Note: the PDK is modified. The flow below ran on IHP SG13G2 with a modified .lib file, in which the cells' delays, pin capacitances and power were randomly rescaled. The results are therefore not those of the original IHP SG13G2. The other PDK files (.lef, .gds, wire RC) are unchanged.

===== src/rtl/rocket_mmio_responder.sv =====
// MMIO device block behind the Rocket memory-style port: stop/exit register,
// putchar FIFO with a valid/ready drain port, and a 64-bit mtime/mtimecmp timer.
module rocket_mmio_responder #(
  parameter int MMIO_ADDR_WIDTH = 31,
  parameter int DATA_WIDTH      = 64,
  parameter int FIFO_DEPTH      = 8
) (
  input  logic                       clock,
  input  logic                       reset_wire_reset,
  input  logic                       mmio_req_i,
  input  logic                       mmio_we_i,
  input  logic [MMIO_ADDR_WIDTH-1:0] mmio_addr_i,
  input  logic [DATA_WIDTH/8-1:0]    mmio_strb_i,
  input  logic [DATA_WIDTH-1:0]      mmio_wdata_i,
  output logic [DATA_WIDTH-1:0]      mmio_rdata_o,
  output logic                       char_valid_o,
  output logic [7:0]                 char_data_o,
  input  logic                       char_ready_i,
  output logic                       stop_o,
  output logic [31:0]                stop_code_o,
  output logic                       putc_overflow_o,
  output logic                       timer_irq_o
);

  localparam int NB = DATA_WIDTH / 8;
  localparam int PW = $clog2(FIFO_DEPTH);
  localparam int CW = PW + 1;

  localparam logic [8:0] IDX_STOP     = 9'h000;
  localparam logic [8:0] IDX_PUTC     = 9'h001;
  localparam logic [8:0] IDX_MTIME    = 9'h002;
  localparam logic [8:0] IDX_MTIMECMP = 9'h003;

  // Handshake: the drain port pops the FIFO head on any cycle where
  // char_valid_o and char_ready_i are both high; char_data_o is stable while
  // char_valid_o is high and no pop has happened.

  logic [DATA_WIDTH-1:0] r_rdata;
  logic                  r_stop;
  logic [31:0]           r_stop_code;
  logic                  r_ovf;
  logic [DATA_WIDTH-1:0] r_mtime;
  logic [DATA_WIDTH-1:0] r_mtimecmp;
  logic                  r_irq;
  logic [7:0]            r_mem [FIFO_DEPTH];
  logic [PW-1:0]         r_wr_ptr;
  logic [PW-1:0]         r_rd_ptr;
  logic [CW-1:0]         r_count;

  logic [8:0]            w_idx;
  logic                  w_rd;
  logic                  w_wr;
  logic                  w_valid;
  logic                  w_full;
  logic                  w_pop;
  logic                  w_putc_wr;
  logic                  w_push;
  logic                  w_drop;
  logic [DATA_WIDTH-1:0] w_rd_val;
  logic [DATA_WIDTH-1:0] w_mtime_merge;
  logic [DATA_WIDTH-1:0] w_cmp_merge;
  logic                  w_unused;

  assign w_idx     = mmio_addr_i[11:3];
  assign w_rd      = mmio_req_i & ~mmio_we_i;
  assign w_wr      = mmio_req_i & mmio_we_i;
  assign w_valid   = (r_count != '0);
  assign w_full    = (r_count == CW'(FIFO_DEPTH));
  assign w_pop     = w_valid & char_ready_i;
  assign w_putc_wr = w_wr & (w_idx == IDX_PUTC) & mmio_strb_i[0];
  // A full FIFO still accepts the byte when the head leaves in the same cycle.
  assign w_push    = w_putc_wr & (~w_full | w_pop);
  assign w_drop    = w_putc_wr & w_full & ~w_pop;
  assign w_unused  = ^{mmio_addr_i[MMIO_ADDR_WIDTH-1:12], mmio_addr_i[2:0]};

  always_comb begin
    w_mtime_merge = r_mtime;
    w_cmp_merge   = r_mtimecmp;
    for (int b = 0; b < NB; b++) begin
      if (mmio_strb_i[b]) begin
        w_mtime_merge[b*8 +: 8] = mmio_wdata_i[b*8 +: 8];
        w_cmp_merge[b*8 +: 8]   = mmio_wdata_i[b*8 +: 8];
      end
    end
  end

  always_comb begin
    w_rd_val = '0;
    case (w_idx)
      IDX_STOP: begin
        w_rd_val[0]    = r_stop;
        w_rd_val[32:1] = r_stop_code;
      end
      IDX_PUTC: begin
        w_rd_val[DATA_WIDTH-1] = r_ovf;
        w_rd_val[CW-1:0]       = r_count;
      end
      IDX_MTIME:    w_rd_val = r_mtime;
      IDX_MTIMECMP: w_rd_val = r_mtimecmp;
      default:      w_rd_val = '0;
    endcase
  end

  always_ff @(posedge clock) begin
    if (reset_wire_reset) begin
      r_rdata     <= '0;
      r_stop      <= 1'b0;
      r_stop_code <= '0;
      r_ovf       <= 1'b0;
      r_mtime     <= '0;
      r_mtimecmp  <= '1;
      r_irq       <= 1'b0;
      r_wr_ptr    <= '0;
      r_rd_ptr    <= '0;
      r_count     <= '0;
    end else begin
      if (w_rd) r_rdata <= w_rd_val;

      if (w_wr && (w_idx == IDX_STOP) && mmio_strb_i[0] && !r_stop) begin
        r_stop      <= 1'b1;
        r_stop_code <= mmio_wdata_i[31:0];
      end

      if (w_push) begin
        r_mem[r_wr_ptr] <= mmio_wdata_i[7:0];
        r_wr_ptr        <= r_wr_ptr + 1'b1;
      end
      if (w_pop) r_rd_ptr <= r_rd_ptr + 1'b1;
      if (w_push && !w_pop)      r_count <= r_count + 1'b1;
      else if (!w_push && w_pop) r_count <= r_count - 1'b1;
      if (w_drop) r_ovf <= 1'b1;

      // A write to mtime takes the place of that cycle's increment.
      if (w_wr && (w_idx == IDX_MTIME)) r_mtime <= w_mtime_merge;
      else                              r_mtime <= r_mtime + 1'b1;
      if (w_wr && (w_idx == IDX_MTIMECMP)) r_mtimecmp <= w_cmp_merge;

      r_irq <= (r_mtime >= r_mtimecmp);
    end
  end

  assign mmio_rdata_o    = r_rdata;
  assign char_valid_o    = w_valid;
  assign char_data_o     = w_valid ? r_mem[r_rd_ptr] : 8'h00;
  assign stop_o          = r_stop;
  assign stop_code_o     = r_stop_code;
  assign putc_overflow_o = r_ovf;
  assign timer_irq_o     = r_irq;

endmodule

===== config.mk =====
export PLATFORM = ihp-sg13g2
export DESIGN_NAME = rocket_mmio_responder
export DESIGN_NICKNAME = d
export VERILOG_FILES = /design/src/rtl/rocket_mmio_responder.sv
export SDC_FILE = /design/constraint.sdc
export NUM_CORES = 1
export LEC_CHECK = 0
export BUFFER_PORTS_ARGS = -buffer_cell sg13g2_buf_1
export CORE_MARGIN = 20
export CORE_UTILIZATION = 55
export DETAILED_ROUTE_END_ITERATION = 12
export GPL_ROUTABILITY_DRIVEN = 0
export LIB_FILES = /design/modified/sg13g2_stdcell_typ_1p20V_25C.lib
export PLACE_DENSITY_LB_ADDON = 0.05
export RECOVER_POWER = 50
export SYNTH_ARGS = -nofsm -noshare
export SYNTH_HDL_FRONTEND = slang
export SYNTH_SLANG_ARGS = --single-unit

===== constraint.sdc =====
create_clock -name clock -period 1.6 [get_ports clock]
set_clock_uncertainty 0.1 [all_clocks]
set_input_delay 0.24 -clock clock [delete_from_list [all_inputs] [get_ports clock]]
set_output_delay 0.24 -clock clock [all_outputs]
set_load 0.005 [all_outputs]

===== ihp-sg13g2_excerpts/config.mk =====
# Some lines of ihp-sg13g2/config.mk
# A value set with ?= is a default, which the design's own settings replace.
export DONT_USE_CELLS += \
sg13g2_lgcp_1 \
sg13g2_sighold \
sg13g2_slgcp_1 \
sg13g2_dfrbp_2
export IO_PLACER_V ?= Metal2
export IO_PLACER_H ?= Metal3
export MIN_ROUTING_LAYER    ?= Metal2
export MAX_ROUTING_LAYER    ?= Metal5

===== ihp-sg13g2_excerpts/tech.lef =====
# Some lines of ihp-sg13g2/lef/sg13g2_tech.lef
LAYER Metal2
  TYPE ROUTING ;
  DIRECTION VERTICAL ;
  PITCH 0.48 ;
  WIDTH 0.20 ;
END Metal2
LAYER Metal3
  TYPE ROUTING ;
  DIRECTION HORIZONTAL ;
  PITCH 0.42 ;
  WIDTH 0.20 ;
END Metal3
LAYER Metal4
  TYPE ROUTING ;
  DIRECTION VERTICAL ;
  PITCH 0.48 ;
  WIDTH 0.20 ;
END Metal4
LAYER Metal5
  TYPE ROUTING ;
  DIRECTION HORIZONTAL ;
  PITCH 0.42 ;
  WIDTH 0.20 ;
END Metal5
# Some lines of ihp-sg13g2/lef/sg13g2_stdcell.lef
SITE CoreSite
  CLASS CORE ;
  SIZE 0.48 BY 3.78 ;
END CoreSite

===== ihp-sg13g2_excerpts/setRC.tcl =====
# Some lines of ihp-sg13g2/setRC.tcl
# kohm/um and pF/um, for estimates until the routed wires are extracted.
set_layer_rc -layer Metal2 -resistance 2.53519E-03 -capacitance 1.69121E-04
set_layer_rc -layer Metal3 -resistance 1.54329E-03 -capacitance 1.82832E-04
set_layer_rc -layer Metal4 -resistance 6.31424E-04 -capacitance 1.66454E-04
set_layer_rc -layer Metal5 -resistance 6.84051E-04 -capacitance 8.57431E-05
set_wire_rc -signal -resistance 2.07259E-03 -capacitance 1.73072E-04
set_wire_rc -clock -resistance 2.48603E-03 -capacitance 1.44812E-04

===== ihp-sg13g2_excerpts/modified/cells.lib =====
/* modified .lib (not the original values) */
/* Excerpt of the modified library that the flow read. It holds, for a selection of cell families,
   the type with the most instances after synthesis (run 1). Some cells of the worst setup path
   after layout (run 1) are included. Some of that path's arcs have their delay table, with only the
   index points near the path's slews and loads. Further tables are examples, with their first few
   index points only. Everything else is left out. */
/* /design/modified/sg13g2_stdcell_typ_1p20V_25C.lib (modified) */
library (sg13g2_stdcell_typ_1p20V_25C) {
  delay_model : table_lookup;
  capacitive_load_unit (1,pf);
  leakage_power_unit : "1pW";
  time_unit : "1ns";
  voltage_unit : "1V";
  input_threshold_pct_fall : 50;
  input_threshold_pct_rise : 50;
  nom_voltage : 1.2;
  output_threshold_pct_fall : 50;
  output_threshold_pct_rise : 50;
  slew_lower_threshold_pct_fall : 20;
  slew_lower_threshold_pct_rise : 20;
  slew_upper_threshold_pct_fall : 80;
  slew_upper_threshold_pct_rise : 80;
  power_lut_template (POWER_7x7ds1) {
    variable_1 : input_transition_time;
    variable_2 : total_output_net_capacitance;
  }
  lu_table_template (TIMING_DELAY_7x7ds1) {
    variable_1 : input_net_transition;
    variable_2 : total_output_net_capacitance;
  }
  power_lut_template (passive_POWER_7x1ds1) {
    variable_1 : input_transition_time;
  }
  cell (sg13g2_a21oi_1) {
    area : 9.072;
    cell_leakage_power : 104.174;
    pin (Y) {
      direction : "output";
      function : "!((A1*A2)+B1)";
      timing () {
        related_pin : "A1";
        timing_sense : negative_unate;
        timing_type : combinational;
        cell_rise (TIMING_DELAY_7x7ds1) {
          index_1 ("0.0186, 0.0966");
          index_2 ("0.001, 0.0234, 0.039");
          values ( \
            "0.0370591, 0.141175, 0.212301", \
            "0.0573918, 0.166818, 0.238279" \
          );
        }
      }
    }
    pin (A1) {
      direction : "input";
      capacitance : 0.00198919;
    }
    pin (A2) {
      direction : "input";
      capacitance : 0.00201266;
    }
    pin (B1) {
      direction : "input";
      capacitance : 0.00189967;
    }
  }
  cell (sg13g2_and2_1) {
    area : 9.072;
    cell_leakage_power : 88.0704;
    pin (X) {
      direction : "output";
      function : "(A*B)";
      timing () {
        related_pin : "A";
        timing_sense : positive_unate;
        timing_type : combinational;
        cell_rise (TIMING_DELAY_7x7ds1) {
          index_1 ("0.0186, 0.0966");
          index_2 ("0.001, 0.0234, 0.039");
          values ( \
            "0.0490601, 0.0999607, 0.132301", \
            "0.0728805, 0.124501, 0.156785" \
          );
        }
      }
    }
    pin (A) {
      direction : "input";
      capacitance : 0.00226288;
    }
    pin (B) {
      direction : "input";
      capacitance : 0.00225715;
    }
  }
  cell (sg13g2_buf_1) {
    area : 7.2576;
    cell_leakage_power : 79.4282;
    pin (X) {
      direction : "output";
      function : "A";
      timing () {
        related_pin : "A";
        timing_sense : positive_unate;
        timing_type : combinational;
        cell_rise (TIMING_DELAY_7x7ds1) {
          index_1 ("0.0186, 0.0966, 0.174");
          index_2 ("0.001, 0.0234");
          values ( \
            "0.0357846, 0.0830268", \
            "0.0597415, 0.107444", \
            "0.0747274, 0.122961" \
          );
        }
      }
      internal_power () {
        related_pin : "A";
        rise_power (POWER_7x7ds1) {
          index_1 ("0.0186, 0.0966, 0.174");
          index_2 ("0.001, 0.0234");
          values ( \
            "0.00657158, 0.00704308", \
            "0.00625951, 0.00664598", \
            "0.0063032, 0.00658671" \
          );
        }
      }
    }
    pin (A) {
      direction : "input";
      capacitance : 0.00205968;
    }
  }
  cell (sg13g2_dfrbpq_1) {
    area : 48.9888;
    cell_leakage_power : 464.57;
    pin (Q) {
      direction : "output";
      function : "IQ";
      timing () {
        related_pin : "CLK";
        timing_sense : non_unate;
        timing_type : rising_edge;
        cell_rise (TIMING_DELAY_7x7ds1) {
          index_1 ("0.0186, 0.0966");
          index_2 ("0.0234, 0.039, 0.0648");
          values ( \
            "0.13958, 0.166869, 0.212147", \
            "0.163612, 0.190974, 0.236027" \
          );
        }
      }
    }
    pin (CLK) {
      direction : "input";
      capacitance : 0.00224344;
      internal_power () {
        rise_power (passive_POWER_7x1ds1) {
          index_1 ("0.0186, 0.0966");
          values ( \
            "0.0180063, 0.0173766" \
          );
        }
      }
    }
    pin (D) {
      direction : "input";
      capacitance : 0.00114989;
    }
    pin (RESET_B) {
      direction : "input";
      capacitance : 0.00412019;
    }
    ff (IQ,IQN) {
      clear : "RESET_B'";
      clocked_on : "CLK";
      next_state : "D";
    }
  }
  cell (sg13g2_inv_1) {
    area : 5.4432;
    cell_leakage_power : 54.8128;
    pin (Y) {
      direction : "output";
      function : "!(A)";
      timing () {
        related_pin : "A";
        timing_sense : negative_unate;
        timing_type : combinational;
        cell_rise (TIMING_DELAY_7x7ds1) {
          index_1 ("0.0186, 0.0966, 0.174");
          index_2 ("0.001, 0.0234");
          values ( \
            "0.0100767, 0.0415995", \
            "0.0195184, 0.0624157", \
            "0.0242351, 0.0789047" \
          );
        }
      }
    }
    pin (A) {
      direction : "input";
      capacitance : 0.0029248;
    }
  }
  cell (sg13g2_mux2_1) {
    area : 18.144;
    cell_leakage_power : 150.267;
    pin (X) {
      direction : "output";
      function : "(!S*A0)+(S*A1)";
      timing () {
        related_pin : "A0";
        timing_sense : positive_unate;
        timing_type : combinational;
        cell_rise (TIMING_DELAY_7x7ds1) {
          index_1 ("0.0186, 0.0966");
          index_2 ("0.001, 0.0234, 0.039");
          values ( \
            "0.049768, 0.0942547, 0.122218", \
            "0.0721395, 0.116836, 0.14486" \
          );
        }
      }
    }
    pin (A0) {
      direction : "input";
      capacitance : 0.002002;
    }
    pin (A1) {
      direction : "input";
      capacitance : 0.00207692;
    }
    pin (S) {
      direction : "input";
      capacitance : 0.00363622;
    }
  }
  cell (sg13g2_nand2_1) {
    area : 7.2576;
    cell_leakage_power : 44.6851;
    pin (Y) {
      direction : "output";
      function : "!(A*B)";
      internal_power () {
        related_pin : "B";
        rise_power (POWER_7x7ds1) {
          index_1 ("0.0186, 0.0966, 0.174");
          index_2 ("0.001, 0.0234, 0.039");
          values ( \
            "0.00304986, 0.00328054, 0.00324195", \
            "0.00281134, 0.0030677, 0.00307582", \
            "0.00299324, 0.00297128, 0.0030293" \
          );
        }
      }
    }
    pin (A) {
      direction : "input";
      capacitance : 0.00253962;
    }
    pin (B) {
      direction : "input";
      capacitance : 0.00262075;
    }
  }
  cell (sg13g2_nand2_2) {
    area : 10.8864;
    pin (Y) {
      direction : "output";
      function : "!(A*B)";
      timing () {
        related_pin : "B";
        timing_sense : negative_unate;
        timing_type : combinational;
        cell_fall (TIMING_DELAY_7x7ds1) {
          index_1 ("0.0966, 0.174");
          index_2 ("0.001, 0.0468");
          values ( \
            "0.0292513, 0.086778", \
            "0.0360704, 0.102869" \
          );
        }
      }
    }
    pin (A) {
      direction : "input";
      capacitance : 0.00492063;
    }
    pin (B) {
      direction : "input";
      capacitance : 0.00502755;
    }
  }
  cell (sg13g2_nand3_1) {
    area : 9.072;
    pin (Y) {
      direction : "output";
      function : "!(A*B*C)";
      timing () {
        related_pin : "A";
        timing_sense : negative_unate;
        timing_type : combinational;
        cell_fall (TIMING_DELAY_7x7ds1) {
          index_1 ("0.174, 0.3294");
          index_2 ("0.0234, 0.039");
          values ( \
            "0.128688, 0.177365", \
            "0.158716, 0.212223" \
          );
        }
      }
    }
    pin (A) {
      direction : "input";
      capacitance : 0.0025342;
    }
    pin (B) {
      direction : "input";
      capacitance : 0.00264835;
    }
    pin (C) {
      direction : "input";
      capacitance : 0.00262167;
    }
  }
  cell (sg13g2_nor2_1) {
    area : 7.2576;
    cell_leakage_power : 64.6803;
    pin (Y) {
      direction : "output";
      function : "!(A+B)";
    }
    pin (A) {
      direction : "input";
      capacitance : 0.00240214;
    }
    pin (B) {
      direction : "input";
      capacitance : 0.00230606;
    }
  }
  cell (sg13g2_nor3_1) {
    area : 9.072;
    pin (Y) {
      direction : "output";
      function : "!(A+B+C)";
      timing () {
        related_pin : "C";
        timing_sense : negative_unate;
        timing_type : combinational;
        cell_fall (TIMING_DELAY_7x7ds1) {
          index_1 ("0.0966, 0.174, 0.3294");
          index_2 ("0.001, 0.0234");
          values ( \
            "0.0422068, 0.106304", \
            "0.0532312, 0.13687", \
            "0.0669265, 0.182361" \
          );
        }
      }
    }
    pin (A) {
      direction : "input";
      capacitance : 0.00237867;
    }
    pin (B) {
      direction : "input";
      capacitance : 0.00238759;
    }
    pin (C) {
      direction : "input";
      capacitance : 0.00229002;
    }
  }
  cell (sg13g2_nor3_2) {
    area : 16.3296;
    pin (Y) {
      direction : "output";
      function : "!(A+B+C)";
      timing () {
        related_pin : "B";
        timing_sense : negative_unate;
        timing_type : combinational;
        cell_rise (TIMING_DELAY_7x7ds1) {
          index_1 ("0.0966, 0.174, 0.3294");
          index_2 ("0.001, 0.0468, 0.078");
          values ( \
            "0.0794268, 0.265654, 0.388289", \
            "0.0923864, 0.288961, 0.41183", \
            "0.108417, 0.333462, 0.459337" \
          );
        }
      }
    }
    pin (A) {
      direction : "input";
      capacitance : 0.00455016;
    }
    pin (B) {
      direction : "input";
      capacitance : 0.00454392;
    }
    pin (C) {
      direction : "input";
      capacitance : 0.00440176;
    }
  }
  cell (sg13g2_nor4_1) {
    area : 10.8864;
    pin (Y) {
      direction : "output";
      function : "!(A+B+C+D)";
      timing () {
        related_pin : "B";
        timing_sense : negative_unate;
        timing_type : combinational;
        cell_rise (TIMING_DELAY_7x7ds1) {
          index_1 ("0.0186, 0.0966, 0.174, 0.3294");
          index_2 ("0.001, 0.0234");
          values ( \
            "0.098766, 0.336256", \
            "0.121071, 0.359655", \
            "0.135988, 0.378349", \
            "0.157028, 0.414034" \
          );
        }
      }
    }
    pin (A) {
      direction : "input";
      capacitance : 0.00235953;
    }
    pin (B) {
      direction : "input";
      capacitance : 0.00237237;
    }
    pin (C) {
      direction : "input";
      capacitance : 0.00234814;
    }
    pin (D) {
      direction : "input";
      capacitance : 0.00223775;
    }
  }
  cell (sg13g2_o21ai_1) {
    area : 9.072;
    cell_leakage_power : 100.046;
    pin (Y) {
      direction : "output";
      function : "!((A1+A2)*B1)";
      timing () {
        related_pin : "A1";
        timing_sense : negative_unate;
        timing_type : combinational;
        cell_rise (TIMING_DELAY_7x7ds1) {
          index_1 ("0.0186, 0.0966");
          index_2 ("0.001, 0.0234, 0.039");
          values ( \
            "0.0541416, 0.181138, 0.268097", \
            "0.0772321, 0.207386, 0.294574" \
          );
        }
      }
    }
    pin (A1) {
      direction : "input";
      capacitance : 0.0034727;
    }
    pin (A2) {
      direction : "input";
      capacitance : 0.00344082;
    }
    pin (B1) {
      direction : "input";
      capacitance : 0.00330592;
    }
  }
  cell (sg13g2_or2_1) {
    area : 9.072;
    cell_leakage_power : 59.7454;
    pin (X) {
      direction : "output";
      function : "(A+B)";
      timing () {
        related_pin : "A";
        timing_sense : positive_unate;
        timing_type : combinational;
        cell_rise (TIMING_DELAY_7x7ds1) {
          index_1 ("0.0186, 0.0966");
          index_2 ("0.001, 0.0234, 0.039");
          values ( \
            "0.0428387, 0.0929792, 0.125988", \
            "0.0710831, 0.121621, 0.154671" \
          );
        }
      }
    }
    pin (A) {
      direction : "input";
      capacitance : 0.00187625;
    }
    pin (B) {
      direction : "input";
      capacitance : 0.00174581;
    }
  }
  cell (sg13g2_tiehi) {
    area : 7.2576;
    cell_leakage_power : 48.1949;
    pin (L_HI) {
      direction : "output";
      function : "1";
    }
  }
  cell (sg13g2_xor2_1) {
    area : 14.5152;
    cell_leakage_power : 199.602;
    pin (X) {
      direction : "output";
      function : "(A^B)";
      timing () {
        related_pin : "A";
        timing_sense : non_unate;
        timing_type : combinational;
        cell_rise (TIMING_DELAY_7x7ds1) {
          index_1 ("0.0186, 0.0966");
          index_2 ("0.001, 0.0234");
          values ( \
            "0.0311249, 0.101054", \
            "0.04629, 0.118597" \
          );
        }
      }
    }
    pin (A) {
      direction : "input";
      capacitance : 0.00390678;
    }
    pin (B) {
      direction : "input";
      capacitance : 0.00349221;
    }
  }
}

# results with the modified .lib
# Word level (Yosys, flattened, before mapping)

Memory sizes are Yosys's and may differ from the RTL's. A register that Yosys moved wholly into a read port is not among the register bits.
Index checks and enable logic that the tools add are counted.

Memories kept: 1
Output and inout bits: 108
Bits in writable memories: 64
Input port bits: 108
Word-level logic and storage cells: 97
Register bits: 237

Reductions and logical operators: 21
Bitwise logic cells: 12
Order comparisons: 1
Equality and inequality tests: 12
$add $sub $neg: 5
Mux-type cells: 21

Memory list:

| memory | words | width | read ports | clocked after Yosys merged registers in | wr ports | RTL line | RTL |
|---|---|---|---|---|---|---|---|
| r_mem  | 8     | 8     | 1          | 1                                       | 1        | 45       | `logic [7:0] r_mem [FIFO_DEPTH];` |

Operators with widths:

| kind                                                               | number |
|---|---|
| 29-bit one-hot mux with 3 select lines                             | 1 |
| 8-bit two-way mux                                                  | 9 |
| 64-bit by 1-bit adder with 64-bit output, second input constant    | 1 |
| 64-bit >= comparator                                               | 1 |
| 64-bit two-way mux                                                 | 1 |
| 30-bit one-hot mux with 2 select lines                             | 1 |
| 9-bit by 2-bit == test with 1-bit output, second input constant    | 2 |
| 2-bit inequality test, second input constant                       | 8 |
| 4-bit one-hot mux with 4 select lines                              | 1 |
| 2-bit AND reduction                                                | 8 |
| 9-bit by 1-bit == test with 1-bit output, second input constant    | 1 |
| 9-bit zero test                                                    | 1 |
| 1-bit AND                                                          | 8 |
| 4-bit two-way mux                                                  | 2 |
| 1-bit logical AND                                                  | 7 |
| 3-bit by 1-bit adder with 3-bit output, second input constant      | 2 |
| 3-bit two-way mux                                                  | 2 |
| 4-bit by 1-bit adder with 4-bit output, second input constant      | 1 |
| 4-bit == test, second input constant                               | 1 |
| 4-bit nonzero test                                                 | 1 |
| 4-bit by 1-bit subtractor with 4-bit output, second input constant | 1 |
| 1-bit zero test                                                    | 3 |
| 1-bit two-way mux                                                  | 3 |
| 1-bit inverter                                                     | 3 |
| other kinds (3)                                                    | 3 |

# Longest topological paths before layout

Gate-level depths: netlist (run 1).

Depth in word-level cells: 8
Gate-level depth with buffers: 13
Mapped depth without buffers: 8

# Least setup slack after synthesis (run 1)

OpenSTA, ideal clock, no wires.

Path kind: input -> register
Start: in mmio_addr_i[7]
End: mem r_mem[7][0]
Library setup time: 0.074 ns
Data required time: 1.426 ns
Path slack: 0.338 ns
Data arrival time: 1.088 ns
Path buffers: 5
Cell stages on the path: 12
Cells stage by stage: or4_1 buf_2 nor3_1 buf_2 nand3_1 buf_2 nor2_1 buf_2 nand2_1 nor3_1 buf_2 mux2_1

Cells in the longest elaborated chain, start to end: 7

RTL lines:

| element                                  | RTL line | RTL |
|---|---|---|
| start, declared                          | 12       | `input logic [MMIO_ADDR_WIDTH-1:0] mmio_addr_i,` |
| 9-bit by 1-bit == test with 1-bit output | 70       | `assign w_putc_wr = w_wr & (w_idx == IDX_PUTC) & mmio_strb_i[0];` |
| 1-bit AND (2 in a row)                   | 70       |  |
| 1-bit AND                                | 72       | `assign w_push = w_putc_wr & (~w_full \| w_pop);` |
| 1-bit two-way mux                        | 124      | `if (w_push) begin` |
| 1-bit two-way mux                        | 105      | `if (reset_wire_reset) begin` |
| 1-bit two-way mux (not written as such)  | 125      | `r_mem[r_wr_ptr] <= mmio_wdata_i[7:0];` |
| end, declared                            | 45       |  |

No other way between the ends.

# Worst setup path after layout (run 1)

Start: reg r_mtime[18]
End: reg r_mtime[52]

Cells in the longest elaborated chain, start to end: 2

RTL lines:

| element                                  | RTL line | RTL |
|---|---|---|
| start, declared                          | 42       | `logic [DATA_WIDTH-1:0] r_mtime;` |
| start signal, assigned                   | 134      | `if (w_wr && (w_idx == IDX_MTIME)) r_mtime <= w_mtime_merge;` |
| start signal, assigned                   | 135      | `else r_mtime <= r_mtime + 1'b1;` |
| 64-bit by 1-bit adder with 64-bit output | 135      |  |
| 64-bit two-way mux                       | 134      |  |

No other way between the ends.
A chain may end at the register's enable or synchronous reset.

# Use of the excerpt's cells after synthesis (run 1)

Instances and area:

| cell type                     | number | total area (sq um) |
|---|---|---|
| dfrbpq_1                      | 304    | 14892.6 |
| nand2_1                       | 284    | 2061.2 |
| buf_1                         | 228    | 1654.7 |
| nand3_1                       | 170    | 1542.2 |
| nor2_1                        | 166    | 1204.8 |
| a21oi_1                       | 141    | 1279.2 |
| o21ai_1                       | 132    | 1197.5 |
| nor3_1                        | 82     | 743.9 |
| mux2_1                        | 72     | 1306.4 |
| inv_1                         | 55     | 299.4 |
| and2_1                        | 26     | 235.9 |
| xor2_1                        | 19     | 275.8 |
| nor4_1                        | 19     | 206.8 |
| or2_1                         | 7      | 63.5 |
| nor3_2                        | 4      | 65.3 |
| nand2_2                       | 1      | 10.9 |
| tiehi                         | 1      | 7.3 |
| types not in the excerpt (20) | 394    | 4883.2 |
| total                         | 2105   | 31930.5 |

# Cell delays on the worst setup path of the routed design (run 1)

With extracted wires. A load is pins plus wire; the timer also models wire resistance, so a delay can differ from the table's value at that load.

Path kind: register -> register
Launch clock arrival: 0.2042 ns

Arcs:

| cell type | timing arc | transitions  | wire delay to the input (ns) | slew at the input (ns) | load (pF) | cell delay (ns) |
|---|---|---|---|---|---|---|
| dfrbpq_1  | CLK to Q   | rise to rise | 0.0000                       | 0.0172                 | 0.0315    | 0.1532 |
| nand3_1   | B to Y     | rise to fall | 0.0002                       | 0.0839                 | 0.0383    | 0.1558 |
| nor4_1    | B to Y     | fall to rise | 0.0010                       | 0.1673                 | 0.0086    | 0.2171 |
| nand3_1   | A to Y     | rise to fall | 0.0001                       | 0.1812                 | 0.0298    | 0.1496 |
| nor3_2    | B to Y     | fall to rise | 0.0012                       | 0.1388                 | 0.0181    | 0.1578 |
| nand2_2   | B to Y     | rise to fall | 0.0003                       | 0.1345                 | 0.0270    | 0.0673 |
| nor3_1    | C to Y     | fall to rise | 0.0008                       | 0.0515                 | 0.0071    | 0.1077 |
| nor3_1    | C to Y     | rise to fall | 0.0000                       | 0.1126                 | 0.0029    | 0.0502 |
| nor3_1    | B to Y     | fall to rise | 0.0000                       | 0.0321                 | 0.0060    | 0.1071 |

Data arrival time: 1.3737 ns
Data required time: 1.6146 ns
Path slack: 0.2408 ns

# results with the modified .lib
==> flow_summary.yaml, run 1 <==
timing:
  fmax_mhz: 736
  min_period_ns: 1.36
  hold_viol: 0
  drv_fanout: 0
  rsz0062_at_grt: "no"
  slew_viol_final: 0
  period_share_pct: 84.9
  worst_pin_slew_ns: 0.277
  slew_headroom_pct: 88.9
  setup_viol: 0
  fin_tns_setup_ns: 0
routing:
  wire_per_inst_um: 27.6
  vias_per_cell: 6.06
  dr_wl_metal4_mm: 2.71
  wl_mm: 70.2
  drc: 0
  drt-initial-drc-count: 830
  metal2Wirelength_mm: 36.4
  antenna_left: 0
  drt_pass1_iterations: 4
  vias: 15400
  dr_wl_metal3_mm: 31.1
logic_synthesis:
  synth_top_flop_cell: "dfrbpq_1"
  synth_area_leaders: "dfrbpq_1 47%, nand2_1 6.5%, buf_1 5.2%, nand3_1 4.8%, mux2_1 4.1%"
  yosys.area.top_type: "dfrbpq_1"
  synth_most_common_cell: "dfrbpq_1"
  synth_common_cells: "304 x dfrbpq_1, 284 x nand2_1, 228 x buf_1, 170 x nand3_1, 166 x nor2_1"
  netlist-cell-type-count: 37
  synth_cells: 2105
  synth_top_area_share_pct: 46.6
  ys.warnings.count: 1
  synth-seq-area-share_pct: 46.6
  syn_area_um2: 31900
  synth_seq_cells: 304
  avgSynthCellArea_um2: 15.2
worst_setup_path:
  cp_data_arrival_time_ns: 1.37
  crit_chain: "nand3_1 -> nor4_1 -> nand3_1 -> nor3_2 -> nand2_2 -> nor3_1 -> nor3_1 -> nor3_1"
  cp_top_family: "simple AND/OR/NAND/NOR gates"
  cp_num_cells: 8
  r2r_cells: 8
  crit_buf_inv: 0
  cp_slowest_cell: "nor4_1"
  path_common_cell: "nor3_1"
  cp_max_fo: 7
  crit_path_end_kind: "flip-flop"
  critPathLaunchType: "flip-flop"
  critPathKind: "reg -> reg"
  cp_data_required_time_ns: 1.61
  slowest_delay_ns: 0.22
power:
  power_density_nw_per_um2: 663
  p_leak_nw: 1190
  vdd_drop_max_v: 0.0303
cells_and_area:
  diodes: 0
  drive_above_1_share_pct: 3.02
  syn_to_final_growth_pct: 14.6
  fin_util_pct: 63.9
  final_nets: 2657
grt:
  antenna_found_initial: 0
  track_usage_pct: 11.4
  grt_pass1_wl_mm: 108
  grt_max_degree: 9
  grt_pass1_vias: 15600
  overflow: 0
floorplanning:
  start_util_pct: 55.8
  die_area_um2: 78900
  row_count: 63
  die_width_um: 281
  core_area_um2: 57300
  io_pins: 216
  die_h_um: 281
  tap_cells: 0
clock_tree:
  cts-hold-fix-buffers: 0
  clk_pin_slew_ns: 0.02
  htreeDepth: 3
  clk_latency_ns: 0.20
  cts_buffer_depth: 3
  cts-root-buf: "buf_8"
  post-cts-setup-buffers: 0
  clock-sinks: 304
  cts_buffers: 47
  cts_tree: "built"
  post_cts_resized: 0
place:
  hpwl_mm: 56.0
  port_buffers: 193
flow_run:
  max_cap_viol_count: 0
hold_path:
  hp-class: "in -> reg"
  min_path_cells: 3
status:
  status: "finished clean"
## sequential cells by signal (all words and copies together) (netlist names), named ones only
| signal | count |
|---|---|
| stop_o | 1 |
| r_wr_ptr | 3 |
| mmio_rdata_o | 64 |
| r_rd_ptr | 3 |
| r_mtimecmp | 64 |
| putc_overflow_o | 1 |
| r_count | 4 |
| stop_code_o | 32 |
| r_mtime | 64 |
| timer_irq_o | 1 |
| r_mem | 64 |
## report_power, final
group          internal, mW  switching [mW]  total, mW
Combinational         0.371           0.489      0.860
Clock                  4.65            2.03       6.69
Sequential             16.6          0.0581       16.7
## per-layer routing
| layer | track usage, % | share of wire, % | up-vias |
|---|---|---|---|
| Metal1 | - | - | 8004 |
| Metal2 | 28.1 | 52 | 7019 |
| Metal3 | 18.1 | 44 | 420 |
| Metal4 | 0.493 | 3.9 | 0 |
| Metal5 | 0 | 0 | - |
## through the flow
stage | setup WS (ns) | hold slack [ns] | area (um^2) | cells | power [mW]
6_report | 0.241 | 0.0540 | 36600 | 2549 | 24.3
4_1_cts | 0.256 | 0.0267 | 36600 | 2549 | 24.3
5_1_grt | 0.136 | 0.0246 | 36600 | 2549 | 24.7
2_1_floorplan | 0.338 | 0.0650 | 34100 | 2408 | 17.3
3_3_place_gp | 0.105 | 0.0704 | 34600 | 2500 | 17.6
3_5_place_dp | 0.0842 | 0.0750 | 34600 | 2500 | 17.7
## worst register-to-register path: cells and delay by family, from the launching register on
family,cells,stage delay (ns)
flops,1,0.15
simple gates,8,1.03
## placed cells by master, fill, tap and decap left out, types with 80 or more instances in the layout
master	netlist	routed
o21ai_1	132	132
a21oi_1	141	141
nand3_1	170	170
nand2_1	284	284
nor2_1	166	166
buf_1	228	365
nand2b_1	80	80
tiehi	1	304
nor3_1	82	82
dfrbpq_1	304	304
## area by class of cell
class / instances / area (um^2)
Timing Repair Buffer: 379 / 2780
Inverter: 55 / 299
Fill cell: 2983 / 20700
Clock buffer: 49 / 2030
Sequential cell: 304 / 14900
Tie cell: 304 / 2210
Multi-Input combinational cell: 1458 / 14400
## final timing paths
path                                       start                to  slack, ns
worst max register to register       r_mtime[18]       r_mtime[52]       0.24
worst min-delay path            mmio_wdata_i[53]    r_mtimecmp[53]       0.05
worst max-delay path                 r_mtime[18]       r_mtime[52]       0.24
worst min register to register  mmio_rdata_o[61]  mmio_rdata_o[61]       0.08
## logic make-up (layout without fill, tap and decap cells)
| family | Yosys count | in the layout | synth area share [%] |
|---|---|---|---|
| AOI/OAI and AO/OA | 396 | 396 | 12.4 |
| buffers and inverters | 342 | 483 | 8.31 |
| DFF | 304 | 304 | 46.6 |
| and+or+nand+nor | 947 | 947 | 25.4 |
| xor gates and xnor gates | 27 | 27 | 1.23 |
| other | 1 | 304 | 0.0227 |
| muxes | 88 | 88 | 6.00 |
Power figures use the tool's default switching activity.
==> run 2: changes to the inputs <==
Settings changed: CORE_UTILIZATION 55 to 54.
Clock period 1.6 ns to 1.22 ns, I/O delays scaled along.
# results with the modified .lib
==> run 2 against run 1 <==
First-iteration DRC count is 8.3% higher; register-to-register slack worse by 0.23 ns; worst hold slack worse by 0.032 ns; via count is 4.9% higher; non-clock buffer count is 172 higher; utilization is 3.2 points higher.
==> flow_summary.yaml, run 2 (synthesized netlist as in run 1, its figures left out) <==
place:
  port_buffers: 193
  place_area_um2: 35800
  hpwl_mm: 57.3
grt:
  track_usage_pct: 11.7
  grt_max_degree: 9
  grt_pass1_vias: 16300
  overflow: 0
  grt_pass1_wl_mm: 112
  antenna_found_initial: 0
routing:
  drt-initial-drc-count: 899
  drc: 0
  dr_wl_metal4_mm: 2.99
  wl_mm: 73.5
  drt_pass1_iterations: 5
  antenna_left: 0
  vias: 16200
  dr_wl_metal3_mm: 32.4
  wire_per_inst_um: 27.0
  metal2Wirelength_mm: 38.0
  vias_per_cell: 5.96
cells_and_area:
  layout_common_cells: "436 x buf_1, 304 x tiehi, 302 x dfrbpq_1, 284 x nand2_1, 170 x nand3_1"
  final.fill_count: 2920
  syn_to_final_growth_pct: 21.5
  diodes: 0
  final_common_cell: "buf_1"
  final_nets: 2829
  fin_util_pct: 67.1
  design_area_um2: 38800
  drive_above_1_share_pct: 5.77
floorplanning:
  die_h_um: 283
  tap_cells: 0
  io_pins: 216
  die_area_um2: 80200
  start_util_pct: 55.2
  row_count: 63
  core_area_um2: 57800
  die_width_um: 283
hold_path:
  hp-class: "in -> reg"
timing:
  fin_tns_setup_ns: 0
  hold_viol: 0
  drv_fanout: 0
  slew_viol_final: 0
  min_period_ns: 1.21
  worst_pin_slew_ns: 0.237
  fmax_mhz: 829
  setup_viol: 0
  period_share_pct: 98.9
  rsz0062_at_grt: "yes"
  slew_headroom_pct: 90.6
worst_setup_path:
  crit_path_end_kind: "flip-flop"
  critPathKind: "reg -> reg"
  cp_data_arrival_time_ns: 1.23
  cp_max_fo: 5
  reg2reg_slack_ns: 0.01
  critPathLaunchType: "flip-flop"
  cp_data_required_time_ns: 1.25
clock_tree:
  clock-sinks: 304
  clk_pin_slew_ns: 0.02
  clk_latency_ns: 0.21
  cts_buffer_depth: 3
  cts_tree: "built"
  cts-root-buf: "buf_8"
  htreeDepth: 3
  cts_buffers: 47
power:
  total_power_mw: 32.0
  vdd_drop_max_v: 0.0468
  p_leak_nw: 1130
  power_density_nw_per_um2: 824
flow_run:
  max_cap_viol_count: 0
status:
  status: "finished clean"
[run 2: changes by cell type in the layout (fill, tap and decap cells not counted), sizes merged]
cell / change
dlygate4sd3: +46
buf: +126
[run 2: power by group]
part,switching [mW],internal [mW]
clock,2.68,6.10
combinational,0.673,0.601
sequential,0.0772,21.8
[run 2: repair_timing]
action | in CTS | in global routing
hold endpoints to repair | 68 | 0
hold buffers | 46 | 0
gates resized for setup | 1 | 35
pin swaps | 1 | 30
endpoints found under the setup margin | 3 | 33
setup buffers | 4 | 20
[run 2: area by class of cell]
cell class | instances | area (um^2) | share of cell area (%)
Timing Repair Buffer | 551 | 4840 | 12.5
Inverter | 55 | 299 | 0.771
Multi-Input combinational cell | 1458 | 14500 | 37.5
Sequential cell | 304 | 14900 | 38.4
Tie cell | 304 | 2210 | 5.69
Clock buffer | 49 | 2030 | 5.22
[run 2: worst paths after layout]
path,from,to,cells after the start
max reg2reg,r_mtime[4],r_mtime[52],11
max,r_mtime[4],r_mtime[52],11
min,mmio_wdata_i[6],r_mtimecmp[6],3
min reg2reg,mmio_rdata_o[61],mmio_rdata_o[61],2
[run 2: worst max-delay path, stage by stage (launching register included)]
cell	delay (ns)
dfrbpq_1	0.11
nand3_1	0.09
nor4_2	0.18
buf_1	0.08
nand3_1	0.06
buf_8	0.07
buf_2	0.05
nor3_2	0.12
nand2_2	0.07
nor3_2	0.08
nor3_1	0.05
nor3_1	0.08
[run 2: per-stage QoR]
step | std cells | worst slack, ns | hold slack [ns]
after detailed placement | 2602 | -0.146 | 0.0699
after global routing | 2721 | -0.0560 | 0.00580
after global placement | 2602 | -0.0969 | 0.0701
after CTS | 2701 | 0.0128 | 0.00239
final | 2721 | 0.0133 | 0.0217
after floorplan | 2408 | 0.0154 | 0.0650
[run 2: per-layer routing]
metal   vias up  part of all wire, %  track usage (%)
Metal1     8367                    -                -
Metal2     7328                   52             28.8
Metal3      499                   44             18.8
Metal4       10                  4.1            0.338
Metal5        -                 0.14                0
==> run 3: changes to the inputs <==
Settings changed: PLACE_DENSITY_LB_ADDON 0.05 to 0.15.
# results with the modified .lib
==> run 3 against run 2 <==
The flow now finishes with violations (setup timing); clock-buffer cell count stayed put; total power is 0.13% lower; critical endpoint is now r_mtimecmp[33]; non-clock buffer count is 9 lower; combinational power hardly changed; critical path depth is 1 higher.
==> flow_summary.yaml, run 3 (synthesized netlist as in run 1, its figures left out) <==
place:
  hpwl_mm: 57.9
  place_area_um2: 35700
  place_ws_ns: -0.142
  port_buffers: 193
  dpl.cell_count: 2599
routing:
  vias_per_cell: 6.02
  antenna_left: 0
  wl_mm: 73.4
  drt-initial-drc-count: 921
  dr_wl_metal4_mm: 2.98
  vias: 16300
  metal2Wirelength_mm: 38.3
  drc: 0
  wire_per_inst_um: 27.1
  drt_pass1_iterations: 5
  dr_wl_metal3_mm: 32.2
cells_and_area:
  layoutNonFillerInstCount: 2712
  drive_above_1_share_pct: 5.72
  layout_common_cells: "420 x buf_1, 304 x dfrbpq_1, 304 x tiehi, 284 x nand2_1, 170 x nand3_1"
  final_nets: 2820
  syn_to_final_growth_pct: 21.2
  fin_util_pct: 66.9
  final_common_cell: "buf_1"
  diodes: 0
  design_area_um2: 38700
timing:
  drv_fanout: 0
  fmax_mhz: 811
  hold_viol: 0
  rsz0062_at_grt: "yes"
  slew_viol_final: 0
  setup_slack_ns: -0.0137
  period_share_pct: 101
  worst_pin_slew_ns: 0.268
  slew_headroom_pct: 89.3
  min_period_ns: 1.23
  fin_tns_setup_ns: -0.0718
  setup_viol: 8
  timing.hold.ws_ns: 0.0248
hold_path:
  hp-class: "in -> reg"
  worstHoldStart: "mmio_wdata_i[0]"
worst_setup_path:
  crit_chain: "buf_1 -> or4_1 -> buf_1 -> nor3_1 -> buf_1 -> nand2_1 -> nor2_1 -> buf_1 -> buf_2 -> buf_1 -> nand3_1 -> nand3_1"
  crit_buf_inv: 6
  crit_start: "mmio_addr_i[7]"
  cp_data_required_time_ns: 1.25
  cp_slowest_cell: "or4_1"
  critPathKind: "in -> reg"
  path_common_cell: "buf_1"
  cp_top_family: "buffers and inverters"
  crit_path_end_kind: "flip-flop"
  cp_max_fo: 8
  r2r-start: "r_mtime[19]"
  critPathLaunchType: "input port"
  slowest_delay_ns: 0.18
  cp_data_arrival_time_ns: 1.27
clock_tree:
  clock-sinks: 304
  htreeDepth: 3
  cts_buffers: 47
  clk_pin_slew_ns: 0.02
  cts_buffer_depth: 3
  cts-root-buf: "buf_8"
  clk_latency_ns: 0.21
  cts_tree: "built"
floorplanning:
  start_util_pct: 55.2
  core_area_um2: 57800
  row_count: 63
  die_width_um: 283
  io_pins: 216
  die_area_um2: 80200
  die_h_um: 283
  tap_cells: 0
grt:
  grt_pass1_vias: 16200
  overflow: 0
  grt_max_degree: 9
  antenna_found_initial: 0
  grt_pass1_wl_mm: 111
  track_usage_pct: 11.6
power:
  power_density_nw_per_um2: 825
  total_power_mw: 31.9
  p_leak_nw: 1140
  vdd_drop_max_v: 0.0294
status:
  violations: "setup timing"
  status: "finished, violations left"
flow_run:
  max_cap_viol_count: 0
## run 3: worst reg2reg max path: cells and delay by family (launching register included)
family                 cells  stage delay (ns)
flip-flops                 1             0.11
AO/OA/AOI/OAI              1             0.04
buffers and inverters      2             0.16
AND/OR/NAND/NOR            6             0.60
multiplexers               1             0.11
## run 3: report_power, final
part / internal, mW / switching, mW
Combinational: 0.601 / 0.662
Sequential: 21.8 / 0.0675
Clock: 6.10 / 2.66
## run 3: timing repair
action                                  4_1_cts  5_1_grt
setup buffers                                 1       16
hold buffers                                 47        0
gates resized for setup                       1       23
endpoints found under the hold margin        71        0
pin swaps                                     2       26
endpoints found under the setup margin        6       27
## run 3: final timing paths
check / to / slack, ns / cells past startpoint
hold / removal: r_mem[1][0] / 0.02 / 2
hold reg to reg: mmio_rdata_o[44] / 0.07 / 2
setup reg to reg: r_mtime[59] / 0.02 / 10
setup / recovery: r_mtimecmp[33] / -0.01 / 12
## run 3: layout make-up
cell class	instances	area (um^2)
timing repair buffer	542	4790
multi-input combinational	1458	14500
fill	2882	19100
sequential	304	14900
inverter	55	299
clock buffer	49	2030
tie	304	2210
## run 3: metal layers
| metal | global-route usage, % | up-vias | share of wire [%] |
|---|---|---|---|
| Metal4 | 0.129 | 4 | 4.1 |
| Metal5 | 0 | - | 0.014 |
| Metal3 | 18.2 | 507 | 44 |
| Metal2 | 29.0 | 7469 | 52 |
| Metal1 | - | 8342 | - |
